[src/rtl/ifetch_if.sv]
// Fetch-unit bus: ROM read port, decode-side valid/ready queue output and
// execute-side redirect input.
interface ifetch_if;
  logic [31:0] rom_address;
  logic [31:0] rom_data;
  logic        ins_valid;
  logic        ins_ready;
  logic [31:0] ins;
  logic [31:0] ins_pc;
  logic        redirect_valid;
  logic [31:0] redirect_target;
  logic        fetch_err;

  modport master (
    output rom_address, ins_valid, ins, ins_pc, fetch_err,
    input  rom_data, ins_ready, redirect_valid, redirect_target
  );

  modport slave (
    input  rom_address, ins_valid, ins, ins_pc, fetch_err,
    output rom_data, ins_ready, redirect_valid, redirect_target
  );
endinterface

[src/rtl/ifetch_unit.sv]
// Instruction fetch unit: PC-driven ROM reads buffered with their PC in a small
// FIFO toward decode; handles redirects, end-of-ROM stop and misaligned-target error.
module ifetch_unit #(
  parameter logic [31:0] RESET_PC  = 32'h0000_0000,
  parameter logic [31:0] ROM_LIMIT = 32'h0000_0080,
  parameter int unsigned QDEPTH    = 2
) (
  input  logic     clk,
  input  logic     reset,
  ifetch_if.master io_bus
);

  localparam int unsigned PW = (QDEPTH > 1) ? $clog2(QDEPTH) : 1;
  localparam int unsigned CW = $clog2(QDEPTH + 1);
  localparam logic [CW-1:0] DEPTH_C = CW'(QDEPTH);

  typedef enum logic [1:0] {StFetch, StDone, StError} state_e;

  state_e        r_state, w_state_next;
  logic [31:0]   r_pc, w_pc_next;
  logic [31:0]   r_mem_ins [QDEPTH];
  logic [31:0]   r_mem_pc  [QDEPTH];
  logic [PW-1:0] r_head, r_tail;
  logic [CW-1:0] r_count;

  logic w_ins_valid, w_pop, w_push, w_flush, w_redir_ok, w_redir_bad;

  function automatic logic [PW-1:0] ptr_inc(input logic [PW-1:0] p);
    return (p == PW'(QDEPTH - 1)) ? '0 : p + PW'(1);
  endfunction

  // Any redirect outside ERROR empties the queue, aligned or not.
  assign w_flush     = io_bus.redirect_valid && (r_state != StError);
  assign w_redir_ok  = w_flush && (io_bus.redirect_target[1:0] == 2'b00);
  assign w_redir_bad = w_flush && (io_bus.redirect_target[1:0] != 2'b00);
  assign w_ins_valid = (r_count != '0) && (r_state != StError);
  assign w_pop       = w_ins_valid && io_bus.ins_ready;
  assign w_push      = (r_state == StFetch) && !io_bus.redirect_valid &&
                       (r_pc < ROM_LIMIT) && ((r_count < DEPTH_C) || w_pop);

  always_comb begin
    w_pc_next = r_pc;
    if (w_redir_ok) begin
      w_pc_next = io_bus.redirect_target;
    end else if (w_push) begin
      w_pc_next = r_pc + 32'd4;
    end
  end

  // State register
  always_ff @(posedge clk) begin
    if (reset) begin
      r_state <= StFetch;
    end else begin
      r_state <= w_state_next;
    end
  end

  // Next-state logic
  always_comb begin
    w_state_next = r_state;
    unique case (r_state)
      StFetch, StDone: begin
        if (w_redir_bad) begin
          w_state_next = StError;
        end else if (w_redir_ok) begin
          w_state_next = (io_bus.redirect_target >= ROM_LIMIT) ? StDone : StFetch;
        end else if (w_pc_next >= ROM_LIMIT) begin
          w_state_next = StDone;
        end
      end
      default: w_state_next = StError;
    endcase
  end

  // Outputs
  always_comb begin
    io_bus.rom_address = r_pc;
    io_bus.ins_valid   = w_ins_valid;
    io_bus.ins         = r_mem_ins[r_head];
    io_bus.ins_pc      = r_mem_pc[r_head];
    io_bus.fetch_err   = (r_state == StError);
  end

  always_ff @(posedge clk) begin
    if (reset) begin
      r_pc    <= RESET_PC;
      r_head  <= '0;
      r_tail  <= '0;
      r_count <= '0;
      for (int unsigned i = 0; i < QDEPTH; i++) begin
        r_mem_ins[i] <= '0;
        r_mem_pc[i]  <= '0;
      end
    end else begin
      r_pc <= w_pc_next;
      if (w_flush) begin
        r_head  <= '0;
        r_tail  <= '0;
        r_count <= '0;
      end else begin
        if (w_push) begin
          r_mem_ins[r_tail] <= io_bus.rom_data;
          r_mem_pc[r_tail]  <= r_pc;
          r_tail            <= ptr_inc(r_tail);
        end
        if (w_pop) begin
          r_head <= ptr_inc(r_head);
        end
        r_count <= r_count + CW'(w_push) - CW'(w_pop);
      end
    end
  end

endmodule

[src/flat_wrapper.sv]
// flat-port wrapper written by rule: the top's interface ports become plain ports
module ifetch_unit_flat 
#(
  parameter logic [31:0] RESET_PC  = 32'h0000_0000,
  parameter logic [31:0] ROM_LIMIT = 32'h0000_0080,
  parameter int unsigned QDEPTH    = 2
)
  (clk, reset, io_bus_rom_address, io_bus_ins_valid, io_bus_ins, io_bus_ins_pc, io_bus_fetch_err, io_bus_rom_data, io_bus_ins_ready, io_bus_redirect_valid, io_bus_redirect_target);
  ifetch_if io_bus_i ();
  input  logic clk;
  input  logic reset;
  output wire logic [$bits(io_bus_i.rom_address)-1:0] io_bus_rom_address;
  output wire logic [$bits(io_bus_i.ins_valid)-1:0] io_bus_ins_valid;
  output wire logic [$bits(io_bus_i.ins)-1:0] io_bus_ins;
  output wire logic [$bits(io_bus_i.ins_pc)-1:0] io_bus_ins_pc;
  output wire logic [$bits(io_bus_i.fetch_err)-1:0] io_bus_fetch_err;
  input wire logic [$bits(io_bus_i.rom_data)-1:0] io_bus_rom_data;
  input wire logic [$bits(io_bus_i.ins_ready)-1:0] io_bus_ins_ready;
  input wire logic [$bits(io_bus_i.redirect_valid)-1:0] io_bus_redirect_valid;
  input wire logic [$bits(io_bus_i.redirect_target)-1:0] io_bus_redirect_target;
  assign io_bus_rom_address = io_bus_i.rom_address;
  assign io_bus_ins_valid = io_bus_i.ins_valid;
  assign io_bus_ins = io_bus_i.ins;
  assign io_bus_ins_pc = io_bus_i.ins_pc;
  assign io_bus_fetch_err = io_bus_i.fetch_err;
  assign io_bus_i.rom_data = io_bus_rom_data;
  assign io_bus_i.ins_ready = io_bus_ins_ready;
  assign io_bus_i.redirect_valid = io_bus_redirect_valid;
  assign io_bus_i.redirect_target = io_bus_redirect_target;
  ifetch_unit #(.RESET_PC(RESET_PC), .ROM_LIMIT(ROM_LIMIT), .QDEPTH(QDEPTH)) u_core (.clk(clk), .reset(reset), .io_bus(io_bus_i));
endmodule
[config.mk]
export PLATFORM = asap7
export DESIGN_NAME = ifetch_unit_flat
export DESIGN_NICKNAME = d
export VERILOG_FILES = /design/src/rtl/ifetch_if.sv /design/src/rtl/ifetch_unit.sv /design/src/flat_wrapper.sv
export SDC_FILE = /design/constraint.sdc
export NUM_CORES = 1
export LEC_CHECK = 0
export BUFFER_PORTS_ARGS = -buffer_cell BUFx4_ASAP7_75t_R
export CORE_ASPECT_RATIO = 1.2
export CORE_UTILIZATION = 56
export CORNER = BC
export CTS_CLUSTER_DIAMETER = 5
export DETAILED_ROUTE_END_ITERATION = 8
export PLACE_DENSITY = 0.84
export SETUP_SLACK_MARGIN = 15.0
export SLEW_MARGIN = 10
export SYNTH_ARGS = -nofsm -noshare
export SYNTH_HDL_FRONTEND = slang
export SYNTH_SLANG_ARGS = --single-unit
[constraint.sdc]
# times in ps, capacitances in fF
create_clock -name clk -period 270 [get_ports clk]
set_input_delay 13.5 -clock clk [delete_from_list [all_inputs] [get_ports clk]]
set_output_delay 13.5 -clock clk [all_outputs]
set_load 10 [all_outputs]
==> out/metrics.cfg <==
[synth]
synth_cell_type_count=35
synth_area_leaders=DFFHQNx1, NAND2x1, OA21x2
syn_avg_cell_area_sq_um=0.1327
synthCells=802
synth_area_sq_um=106.5
yosysWarnings=1
yosysTopAreaCell=DFFHQNx1
synth_top_area_frac=0.4574
synth_seq_area_share=0.4574
syn_nets=870
ys_ff_latch=167

[floorplanning]
num_rows=55
die_area_sq_um=249.5
dieHeight_um=17.10
core_sq_um=186.0
io_pins=166
die_width_um=14.59
initial_core_util=0.5723

[setup_path]
crit_path_cell_trace=AND4x1 -> AND5x1 -> AND5x1 -> AND5x2 -> BUFx3 -> AO21x1 -> BUFx6f -> NOR2x1
crit_family=simple AND/OR/NAND/NOR gates
critical_path.slowest_cell=DFFHQNx1
crit_top_cell=AND5x1
end_kind=flip-flop
max_stage_delay_ps=45
cp_max_fo=25
critPathLaunchType=flip-flop
cp_data_arrival_time_ps=310
critPathRequiredTime_ps=329
crit_buf_inv=2
critPathKind=flip-flop to flip-flop

[layout]
nNetsFinal=1243
insertedDiodeCount=0
final_cells=1298
syn_to_final_growth_pct=37.09
drive_above_1_share=0.4840

[drt]
vias=8341
ant_nets=0
drc=0
drt_first_iter_violations=140
dr_wl_m4_um=268
wl_m2_um=784
wl_m3_um=1300
vias_per_cell=6.426
wirelength_um=2456
drt_first_pass_iters=4
wire_per_inst_um=1.892

[power_and_ir_drop]
p_int_mw=1.679
leakage_nw=97.48
p_sw_frac=0.2621
power_mw=2.275
pwr-share-clk=0.411
power_frac_comb=0.158
switchingPower_mw=0.5963
power.density_mw_per_mm2=15590
pwr-share-seq=0.430
ir_drop_mv=6.575

[global_routing]
m4_usage=0.04693
grt-ovfl-total=0
grt_first_pass_wirelength_um=3852
grtUsagem3=0.2599
grt_max_degree=40
use_m2=0.2301
grt_pass1_vias=8132
grt.busiest_layer=M3
grt_use_total=0.1188

[sta]
period_share=0.9290
whs_ps=1.671
report.final.slew_viol_count=0
tightest_slew_ps=80.90
max_freq_ghz=3.987
period_minus_slack_ps=250.8
fin_skew_ps=6.096
rsz0062_at_grt=false
finalSetupTns_ps=0
max_slew_margin=0.7472
hold_viol=0
setup_viol=0

[cts]
clkTransAtPathRegs_ps=16
cts_num_sinks=167
cts_tree=built
clk_latency_ps=65
clock-root-buffer=BUFx4
clock_path_buffers=2
ctsHtreeMaxLevel=4
numCtsBuffers=17

[placed_design]
place.gp.congestion=0.5555
dp.cells=1043
port_buffers=165
hpwl_um=1478

[status]
status=finished clean

[worst_hold_path]
hp-class=primary input to flip-flop

[job]
maxCapViolations=0

## final timing paths
check	cells past startpoint	end	start	slack (ps)
worst max-delay path	8	u_core.r_mem_pc[1][23]$_SDFFCE_PN0P_	u_core.io_bus.rom_address[18]$_SDFF_PP0_	19
worst min-delay path	5	u_core.r_state[1]$_SDFFE_PP0P_	io_bus_redirect_target[0]	2
worst max register to register	8	u_core.r_mem_pc[1][23]$_SDFFCE_PN0P_	u_core.io_bus.rom_address[18]$_SDFF_PP0_	19
worst min register to register	1	u_core.r_mem_ins[0][22]$_SDFFCE_PN0P_	u_core.r_mem_ins[0][22]$_SDFFCE_PN0P_	37
## cell type report
type,instances,area [sq um]
inverter,136,5.949
clock buffer,24,5.016
fill,758,40.10
tap,110,3.208
timing repair buffer,408,35.93
sequential,167,48.73
clock inverter,8,1.079
multi-input combinational,445,46.04
## state kept, by name (all words and copies together) (netlist names), named ones only
register and flops:
u_core.r_mem_ins 64, u_core.r_mem_pc 64, u_core.io_bus.rom_address 32, u_core.r_count 2
u_core.r_state 2, u_core.r_head 1, u_core.r_tail 1
## layout by cell type, fill, tap and decap left out, types with 2 or more instances in the layout
cell type / count
INVx5: 3
AND5x1: 8
AND3x1: 44
AOI21x1: 5
BUFx4f: 2
OR4x1: 8
BUFx4: 166
NOR2x2: 17
BUFx2: 214
OA211x2: 24
OA21x2: 67
OR2x2: 5
BUFx3: 14
INVx6: 3
XOR2x2: 3
OR3x1: 15
OAI21x1: 8
BUFx24: 2
NOR2x1: 35
XNOR2x2: 2
BUFx12: 2
AND4x1: 7
BUFx6f: 16
OR3x2: 3
BUFx10: 16
NAND2x1: 95
OAI22x1: 39
INVx1: 136
AND2x2: 9
AO21x1: 37
OR5x1: 6
DFFHQNx1: 166
## logic make-up (layout without fill, tap and decap cells)
logic type	after synthesis	in the layout	synth area share
buffers and inverters	190	576	0.1101
and+or+nand+nor	254	254	0.2269
AOI/OAI and AO/OA	186	186	0.1980
DFF	167	167	0.4574
xor gates and xnor gates	5	5	0.007532
## power by group through the flow
stage                     sequential, mW  combinational, mW  clock, mW
after global routing               0.979              0.371      0.964
after CTS                          0.980              0.349      0.936
after floorplan                     1.01              0.214          0
after detailed placement            1.01              0.286          0
final                              0.979              0.361      0.935
after global placement              1.01              0.285          0
## worst register-to-register path, delay by kind of cell, from the launching register on
| kind | cells | stage delay (ps) |
|---|---|---|
| and+or+nand+nor | 5 | 136 |
| DFF | 1 | 45 |
| buffers and inverters | 2 | 45 |
| AOI/OAI and AO/OA | 1 | 20 |
## stage by stage
step,util,setup slack [ps],cell area [sq um]
2_1_floorplan,-,22.80,106.5
3_3_place_gp,0.6632,21.15,123.4
3_5_place_dp,0.6632,19.44,123.4
4_1_cts,0.7755,22.54,144.3
5_1_grt,0.7845,15.34,145.9
6_report,0.7845,19.17,145.9
## routing by layer
layer,vias to the layer above,share of wire
M7,-,0
M6,0,0
M5,2,0.042
M4,112,0.11
M3,507,0.53
M2,4355,0.32
M1,3365,-
## repair_timing
action	in CTS	in global routing
hold buffers	201	12
hold endpoints to repair	104	12
gates resized for setup	0	0
setup endpoints to repair	20	12
setup buffers	1	9
## cells in the mapped netlist, drive strengths merged
master / instances
OAI22: 39
OR5: 6
AO22: 1
XOR2: 3
AND2: 9
NAND2: 95
BUF: 54
NOR2: 52
AND4: 7
OA211: 24
AOI22: 1
AND5: 9
AOI21: 5
OR4: 8
DFFHQN: 167
OA21: 67
INV: 136
NOR3: 1
OR3: 18
XNOR2: 2
OAI21: 8
OA31: 1
AO21: 38
AOI211: 1
AND3: 44
OR2: 5
AO211: 1
Power figures use the tool's default switching activity.
